`src/rtl/multdiv_seq_pkg.sv`:
```
// Shared constants for the multiply/divide sequencer: ALU opcodes, FSM state
// encoding, operation encoding and the default iteration count.
package multdiv_seq_pkg;

  localparam int ITERS_DEFAULT = 32;

  localparam logic [4:0] ALU_ADD = 5'd0;
  localparam logic [4:0] ALU_SUB = 5'd1;
  localparam logic [4:0] ALU_AND = 5'd2;
  localparam logic [4:0] ALU_OR  = 5'd3;
  localparam logic [4:0] ALU_SLL = 5'd4;
  localparam logic [4:0] ALU_SRA = 5'd5;

  typedef enum logic [2:0] {
    S_IDLE  = 3'd0,
    S_ABS_A = 3'd1,
    S_ABS_B = 3'd2,
    S_ITER  = 3'd3,
    S_FIX   = 3'd4,
    S_DONE  = 3'd5
  } state_e;

  typedef enum logic {
    OP_MULT = 1'b0,
    OP_DIV  = 1'b1
  } op_e;

endpackage

```
`src/rtl/multdiv_seq_alu.sv`:
```
// The team's 32-bit ALU: add, subtract, and/or, logical left and arithmetic
// right shift, plus equality / signed less-than / signed overflow flags.
module multdiv_seq_alu
  import multdiv_seq_pkg::*;
(
  input  logic [31:0] data_operandA,
  input  logic [31:0] data_operandB,
  input  logic [4:0]  ctrl_ALUopcode,
  input  logic [4:0]  ctrl_shiftamt,
  output logic [31:0] data_result,
  output logic        isNotEqual,
  output logic        isLessThan,
  output logic        overflow
);

  logic [31:0] sum;
  logic [31:0] diff;
  logic        add_ovf;
  logic        sub_ovf;

  assign sum     = data_operandA + data_operandB;
  assign diff    = data_operandA - data_operandB;
  assign add_ovf = (data_operandA[31] == data_operandB[31]) && (sum[31] != data_operandA[31]);
  assign sub_ovf = (data_operandA[31] != data_operandB[31]) && (diff[31] != data_operandA[31]);

  assign isNotEqual = |diff;
  assign isLessThan = diff[31] ^ sub_ovf;

  always_comb begin
    data_result = 32'd0;
    overflow    = 1'b0;
    case (ctrl_ALUopcode)
      ALU_ADD: begin
        data_result = sum;
        overflow    = add_ovf;
      end
      ALU_SUB: begin
        data_result = diff;
        overflow    = sub_ovf;
      end
      ALU_AND: data_result = data_operandA & data_operandB;
      ALU_OR:  data_result = data_operandA | data_operandB;
      ALU_SLL: data_result = data_operandA << ctrl_shiftamt;
      ALU_SRA: data_result = $signed(data_operandA) >>> ctrl_shiftamt;
      default: data_result = 32'd0;
    endcase
  end

endmodule

```
`src/rtl/multdiv_seq.sv`:
```
// Sequential signed 32x32 multiply (shift-add) and divide (restoring), one ALU
// add/subtract per cycle. Sign is stripped up front and reapplied in FIX.
module multdiv_seq
  import multdiv_seq_pkg::*;
#(
  parameter int ITERS = ITERS_DEFAULT
) (
  input  logic        clock,
  input  logic        ctrl_reset_n,
  input  logic        ctrl_MULT,
  input  logic        ctrl_DIV,
  input  logic [31:0] data_operandA,
  input  logic [31:0] data_operandB,
  output logic [31:0] data_result,
  output logic        data_exception,
  output logic        data_resultRDY,
  output logic        busy,
  output state_e      debug_state
);

  localparam int CW = $clog2(ITERS);

  // Handshake: a start is accepted only in IDLE; busy stays high from the
  // accepting edge through the single data_resultRDY cycle, and the result
  // and exception registers are stable from that cycle until the next DONE.
  state_e      state;
  op_e         op;
  logic        sign;
  logic [31:0] a_reg;
  logic [31:0] b_reg;
  logic [31:0] hi;
  logic [31:0] lo;
  logic [CW-1:0] count;

  logic [31:0] alu_a;
  logic [31:0] alu_b;
  logic [4:0]  alu_op;
  logic [31:0] alu_res;
  logic        alu_ne;
  logic        alu_lt;
  logic        alu_ovf;
  logic        unused_flags;

  logic [31:0] abs_val;
  logic [31:0] rem_sh;
  logic [31:0] q_sh;
  logic        carry;
  logic        borrow;
  logic        mult_exc;

  assign debug_state  = state;
  assign unused_flags = ^{alu_ne, alu_lt, alu_ovf};

  always_comb begin
    alu_a  = 32'd0;
    alu_b  = 32'd0;
    alu_op = ALU_ADD;
    case (state)
      S_ABS_A: begin
        alu_b  = a_reg;
        alu_op = ALU_SUB;
      end
      S_ABS_B: begin
        alu_b  = b_reg;
        alu_op = ALU_SUB;
      end
      S_ITER: begin
        if (op == OP_MULT) begin
          alu_a  = hi;
          alu_b  = a_reg;
          alu_op = ALU_ADD;
        end else begin
          alu_a  = rem_sh;
          alu_b  = b_reg;
          alu_op = ALU_SUB;
        end
      end
      S_FIX: begin
        alu_b  = lo;
        alu_op = ALU_SUB;
      end
      default: ;
    endcase
  end

  multdiv_seq_alu u_alu (
    .data_operandA  (alu_a),
    .data_operandB  (alu_b),
    .ctrl_ALUopcode (alu_op),
    .ctrl_shiftamt  (5'd0),
    .data_result    (alu_res),
    .isNotEqual     (alu_ne),
    .isLessThan     (alu_lt),
    .overflow       (alu_ovf)
  );

  // Carry/borrow out of the 32-bit ALU are rebuilt from operand and result MSBs.
  assign abs_val  = alu_b[31] ? alu_res : alu_b;
  assign rem_sh   = {hi[30:0], lo[31]};
  assign q_sh     = {lo[30:0], 1'b0};
  assign carry    = (alu_a[31] & alu_b[31]) | ((alu_a[31] | alu_b[31]) & ~alu_res[31]);
  assign borrow   = (~alu_a[31] & alu_b[31]) | (~(alu_a[31] ^ alu_b[31]) & alu_res[31]);
  assign mult_exc = (hi != 32'd0) | (lo[31] & ~(sign & (lo == 32'h8000_0000)));

  always_ff @(posedge clock or negedge ctrl_reset_n) begin
    if (!ctrl_reset_n) begin
      state          <= S_IDLE;
      op             <= OP_MULT;
      sign           <= 1'b0;
      a_reg          <= 32'd0;
      b_reg          <= 32'd0;
      hi             <= 32'd0;
      lo             <= 32'd0;
      count          <= '0;
      data_result    <= 32'd0;
      data_exception <= 1'b0;
      data_resultRDY <= 1'b0;
      busy           <= 1'b0;
    end else begin
      case (state)
        S_IDLE: begin
          if (ctrl_MULT || ctrl_DIV) begin
            op    <= ctrl_MULT ? OP_MULT : OP_DIV;
            a_reg <= data_operandA;
            b_reg <= data_operandB;
            sign  <= data_operandA[31] ^ data_operandB[31];
            busy  <= 1'b1;
            state <= S_ABS_A;
          end
        end
        S_ABS_A: begin
          a_reg <= abs_val;
          if (op == OP_DIV && b_reg == 32'd0) begin
            data_result    <= 32'd0;
            data_exception <= 1'b1;
            data_resultRDY <= 1'b1;
            state          <= S_DONE;
          end else begin
            state <= S_ABS_B;
          end
        end
        S_ABS_B: begin
          b_reg <= abs_val;
          hi    <= 32'd0;
          lo    <= (op == OP_MULT) ? abs_val : a_reg;
          count <= '0;
          state <= S_ITER;
        end
        S_ITER: begin
          if (op == OP_MULT) begin
            if (lo[0]) begin
              hi <= {carry, alu_res[31:1]};
              lo <= {alu_res[0], lo[31:1]};
            end else begin
              hi <= {1'b0, hi[31:1]};
              lo <= {hi[0], lo[31:1]};
            end
          end else begin
            if (!borrow) begin
              hi <= alu_res;
              lo <= q_sh | 32'd1;
            end else begin
              hi <= rem_sh;
              lo <= q_sh;
            end
          end
          if (count == CW'(ITERS - 1)) begin
            count <= '0;
            state <= S_FIX;
          end else begin
            count <= count + 1'b1;
          end
        end
        S_FIX: begin
          data_result    <= sign ? alu_res : lo;
          data_exception <= (op == OP_MULT) ? mult_exc : 1'b0;
          data_resultRDY <= 1'b1;
          state          <= S_DONE;
        end
        S_DONE: begin
          data_resultRDY <= 1'b0;
          busy           <= 1'b0;
          state          <= S_IDLE;
        end
        default: state <= S_IDLE;
      endcase
    end
  end

endmodule

```
`config.mk`:
```
export PLATFORM = ihp-sg13g2
export DESIGN_NAME = multdiv_seq
export DESIGN_NICKNAME = d
export VERILOG_FILES = /design/src/rtl/multdiv_seq_pkg.sv /design/src/rtl/multdiv_seq_alu.sv /design/src/rtl/multdiv_seq.sv
export SDC_FILE = /design/constraint.sdc
export NUM_CORES = 1
export LEC_CHECK = 0
export BUFFER_PORTS_ARGS = -buffer_cell sg13g2_buf_2
export CAP_MARGIN = 30
export CORE_ASPECT_RATIO = 0.6
export CORE_UTILIZATION = 55
export CTS_CLUSTER_DIAMETER = 40
export CTS_CLUSTER_SIZE = 4
export DETAILED_ROUTE_END_ITERATION = 10
export PLACE_DENSITY = 0.81
export SYNTH_ARGS = -nofsm -noshare
export SYNTH_HDL_FRONTEND = slang
export SYNTH_SLANG_ARGS = --single-unit
```
`constraint.sdc`:
```
create_clock -name clock -period 3.4 [get_ports clock]
set_clock_uncertainty 0.1 [all_clocks]
set_input_delay 0.51 -clock clock [delete_from_list [all_inputs] [get_ports clock]]
set_output_delay 0.51 -clock clock [all_outputs]
set_load 0.05 [all_outputs]
```
# Word-level counts from Yosys, hierarchy flattened
# Cells that the tools add are included.
word_totals:
  register_bits: 173
  output_inout_bits: 38
  input_bits: 68
  elab_cells: 106
op_classes:
  n_reduce_logical: 21
  n_mux: 37
  bitwise: 18
  add_sub_neg: 3
  eq_ne: 15
ops:
  columns: ["op", "count"]
  rows:
  - ["32-bit 2-to-1 mux", 14]
  - ["32-bit one-hot mux with 2 select lines", 5]
  - ["32-bit one-hot mux with 5 select lines", 1]
  - ["32-bit one-hot mux with 4 select lines", 1]
  - ["32-bit adder", 1]
  - ["32-bit bitwise AND", 1]
  - ["32-bit equality test, second input constant", 1]
  - ["32-bit zero test", 1]
  - ["32-bit bitwise OR", 1]
  - ["32-bit nonzero test", 1]
  - ["32-bit subtractor", 1]
  - ["3-bit one-hot mux with 5 select lines", 1]
  - ["2-bit AND reduction", 7]
  - ["5-bit one-hot mux with 2 select lines", 1]
  - ["2-bit nonzero test", 5]
  - ["3-bit 2-to-1 mux", 3]
  - ["1-bit bitwise AND", 6]
  - ["1-bit by 3-bit equality test with 1-bit output, second input constant", 2]
  - ["3-bit by 2-bit equality test with 1-bit output, second input constant", 2]
  - ["3-bit equality test, second input constant", 2]
  - ["1-bit 2-to-1 mux", 6]
  - ["2-bit inequality test, second input constant", 3]
  - ["1-bit one-hot mux with 2 select lines", 3]
  - ["5-bit by 1-bit adder with 5-bit output, second input constant", 1]
  - ["16 further kinds", 24]

# Depth between registers and ports, before layout
logic_depth:
  ltp_word: 12
  mapped_depth: 31
  mapped_depth_nobuf: 18

# Cells and area by module
# A second synthesis with hierarchy kept.
hier_totals:
  cells_unflattened: 2718
  area_unflattened_um2: 34215.8
by_module_without_submodules:
  columns: ["module", "cells_per_inst", "seq_area_each_um2", "area_per_inst_um2", "instances"]
  rows:
  - ["multdiv_seq", 1389, 8475.1, 20388.8, 1]
  - ["multdiv_seq_alu", 1329, 0.0, 13826.9, 1]

# Worst setup path before layout
# OpenSTA, ideal clock, no wires.
synth_timing:
  path_type: "reg-to-reg"
  start: "reg state[1], in the netlist debug_state[1]"
  end: "reg hi[3]"
  required_ns: 3.172
  period_less_slack_ns: 3.674
  setup_ns: 0.128
  path_slack_ns: -0.274
  n_path_buf: 11
  arrival_ns: 3.445
  path_stages_with_launch: 30
  path_cell_list: "dfrbpq_1 buf_8 nand2_1 buf_4 mux2_1 buf_4 a21o_1 buf_2 a221oi_1 nor4_1 a22oi_1 buf_4 a221oi_1 and2_1 buf_2 a221oi_1 buf_2 a221oi_1 buf_4 a21o_1 o21ai_1 a221oi_1 nor3_1 a221oi_1 buf_8 nor2_2 buf_8 buf_16 mux2_1 o21ai_1"
synth_between:
  elab_chain_cells: 11
  word_cells_on_any_way: 31
  classes_between: "2 x add/sub; 9 x eq/ne; 8 x mux; 8 x bitwise; 4 x reduce/logical"
synth_lines:
  columns: ["element", "line", "text"]
  rows:
  - ["from (decl)", "multdiv_seq.sv:26", "state_e state;"]
  - ["from (signal assigned)", "multdiv_seq.sv:107", "state <= S_IDLE;"]
  - ["from (signal assigned)", "multdiv_seq.sv:128", "state <= S_ABS_A;"]
  - ["from (signal assigned)", "multdiv_seq.sv:137", "state <= S_DONE;"]
  - ["branches (longest 11 deep; another with 32-bit adder)", null, null]
  - ["to (signal assigned)", "multdiv_seq.sv:152", "hi <= {carry, alu_res[31:1]};"]
  - ["to (signal assigned)", "multdiv_seq.sv:160", "hi <= alu_res;"]
  - ["to (signal assigned)", "multdiv_seq.sv:163", "hi <= rem_sh;"]
  - ["to (decl)", "multdiv_seq.sv:31", "logic [31:0] hi;"]
# Parallel ways; which one is timed is not known.
# A chain may end at the register's enable or synchronous reset.

# Final worst setup path
layout_timing:
  start: "reg state[0], in the netlist debug_state[0]"
  end: "reg hi[30]"
# The elaborated chain is that of the path after synthesis.

==> results.ini <==
[worst_hold_path]
holdCritStartpoint=data_result[14]
hp-class=register to register
hold_path_end=data_result[14]
min_path_cells=2

[clock_network]
clk_latency_ns=0.30
cts.path.max_buffers=3
cts_root_buffer=buf_16
path_clk_slew_ns=0.02
cts_sinks=173
cts_tree=built
ctsHtreeMaxLevel=5
cts_buffers=49

[yosys]
syn_area_per_cell_um2=13.6
synth_fp_nets=2164
ys_seq_elements=173
yosysWarnings=1
synth_flop_cell=dfrbpq_1
synthDistinctLibCells=39
ys_seq_area_frac=0.297
synth_compound_area_frac=0.200
syn_inst=2096
synth-xor-area-share=0.0412
synth_comb_area_leader=simple AND/OR/NAND/NOR gates
synth-simple-area-share=0.231
synthMuxAreaShare=0.116
netlist_area_um2=28500

[critical_path]
rr_startpoint=debug_state[0]
setup.worst_path.start=debug_state[0]
start_kind=register
r2r_end=hi[30]
cp-end-kind=register
critical_path_class=register to register
r2r_slack_ns=-0.54
required_ns=3.45
crit_arrival_ns=3.99
cp_max_fo=7
ff2ff_path_depth=26

[power]
p_per_area_nw_per_um2=535
fin_total_pwr_mw=19.2
peakVddDrop_v=0.0240
leakage_nw=1260

[detailed_routing]
wl_per_cell_um=35.2
vias=20300
postRouteAntennaNets=0
dr.pass1.iters=6
finalWirelength_um=95700
drc=0
wl_metal4_um=13800
wl_metal3_um=42500
drt-metal2-wl_um=37300
drt-vias-per-instance=7.46
initialDrtViolationCount=2832
top_layer=Metal5

[grt]
grt_pass1_vias=18400
grt_remaining_overflow=0
grt.total_usage=0.171
grt_max_degree=17
antenna_found_initial=0
grt_pass1_wl_um=138000

[timing]
finalHoldViolCount=0
slew_viol_final=0
worst_pin_slew_ns=0.465
period_minus_slack_ns=3.94
rsz0062_at_grt=yes
slew_headroom=0.815
worst_slack_ns=-0.537
drv_fanout=1
setup_viol=108
period_share=1.16
fmax_mhz=254

[finish]
final_util=0.701
layout_common_cells=buf_1 (601), nand2_1 (209), buf_2 (201)
final_common_cell=buf_1
antenna_cells=0
fin_cells=2717
layout-drive-gt1-share=0.161
area_growth_pct=25.5
final_nets=2774

[job]
cap_violations=0

[placed_design]
place_ws_ns=-0.507
io_buffers=105
place_hpwl_um=70900
gp_congestion=0.586
dp_cells=2568

[die]
die_h_um=211
tap_cells=0
start_util=0.559
die_area_um2=69600
row_count=46
core_area_um2=51100
die_x_um=329
io_pins=106

[status]
failed_checks=fanout limit, setup timing
status=finished, violations left

worst max-delay path, cell delays in order, from the launching register on:
cell      delay [ns]
dfrbpq_2        0.22
buf_8           0.09
nand2b_2        0.08
buf_1           0.10
mux2_1          0.16
a21oi_2         0.11
and4_2          0.26
buf_8           0.10
buf_8           0.06
nand3_1         0.14
a221oi_1        0.25
a21oi_1         0.12
or2_1           0.14
a221oi_1        0.20
a221oi_1        0.15
buf_4           0.13
a21oi_2         0.11
buf_2           0.11
a21oi_2         0.07
nor4_2          0.14
buf_2           0.13
nor2_2          0.05
a221oi_1        0.22
buf_4           0.20
mux2_1          0.17
nand3_1         0.05
nand4_1         0.10
metrics by stage:
step	hold slack, ns	instance area [µm²]	setup TNS (ns)
3_3_place_gp	0.177	32100	-12.65
5_1_grt	0.222	35800	-60.73
2_1_floorplan	0.192	28600	-1.36
4_1_cts	0.205	35200	-17.69
3_5_place_dp	0.189	32100	-28.26
6_report	0.215	35800	-36.82
what timing repair did:
item	CTS	global route
pin swaps	94	83
setup buffers	50	58
hold buffers	0	0
resized for setup	107	76
setup endpoints to repair	99	115
metal layers:
layer   global-route usage  up-vias
Metal2               0.382     9089
Metal3               0.284     2251
Metal1                   -     8758
Metal5             0.00619        -
Metal4              0.0228      182
how the worst max path moves through the flow:
| stage | slack, ns | to |
|---|---|---|
| after floorplan | -0.12 | hi[3] |
| after detailed placement | -0.51 | hi[23] |
| after global placement | -0.32 | hi[4] |
| after CTS | -0.35 | b_reg[28] |
| final | -0.54 | hi[30] |
| after global routing | -0.78 | hi[30] |
cells by family (layout without fill, tap and decap cells):
kind of cell,count (synthesis),after routing
AO/OA/AOI/OAI,554,554
XOR/XNOR,81,81
buffers and inverters,401,1022
flip-flops,173,173
multiplexers,156,156
AND/OR/NAND/NOR,731,731
synthesized netlist by cell type, types with 48 or more instances:
| cell | number | share of area |
|---|---|---|
| dfrbpq_1 | 173 | 0.30 |
| a22oi_1 | 126 | 0.048 |
| xnor2_1 | 68 | 0.035 |
| mux2_1 | 132 | 0.084 |
| o21ai_1 | 199 | 0.063 |
| a21oi_1 | 136 | 0.043 |
| a221oi_1 | 59 | 0.030 |
| nor2_1 | 123 | 0.031 |
| buf_1 | 210 | 0.053 |
| buf_2 | 49 | 0.016 |
| nand3_1 | 63 | 0.020 |
| nor3_1 | 48 | 0.015 |
| and2_1 | 49 | 0.016 |
| nand2_1 | 216 | 0.055 |
| inv_1 | 107 | 0.020 |
area by class of cell:
type,instances,area (µm²)
Clock inverter,13,70.8
Timing Repair Buffer,851,7160
Inverter,109,615
Multi-Input combinational cell,1522,17300
Fill cell,2218,15300
Sequential cell,173,8480
Clock buffer,49,2220
where the power goes:
group / switching [mW] / total, mW / internal [mW]
logic: 6.76 / 11.8 / 5.03
registers: 0.598 / 4.41 / 3.82
clock network: 0.854 / 2.95 / 2.10
No activity file was read; power rests on OpenSTA's default activity.
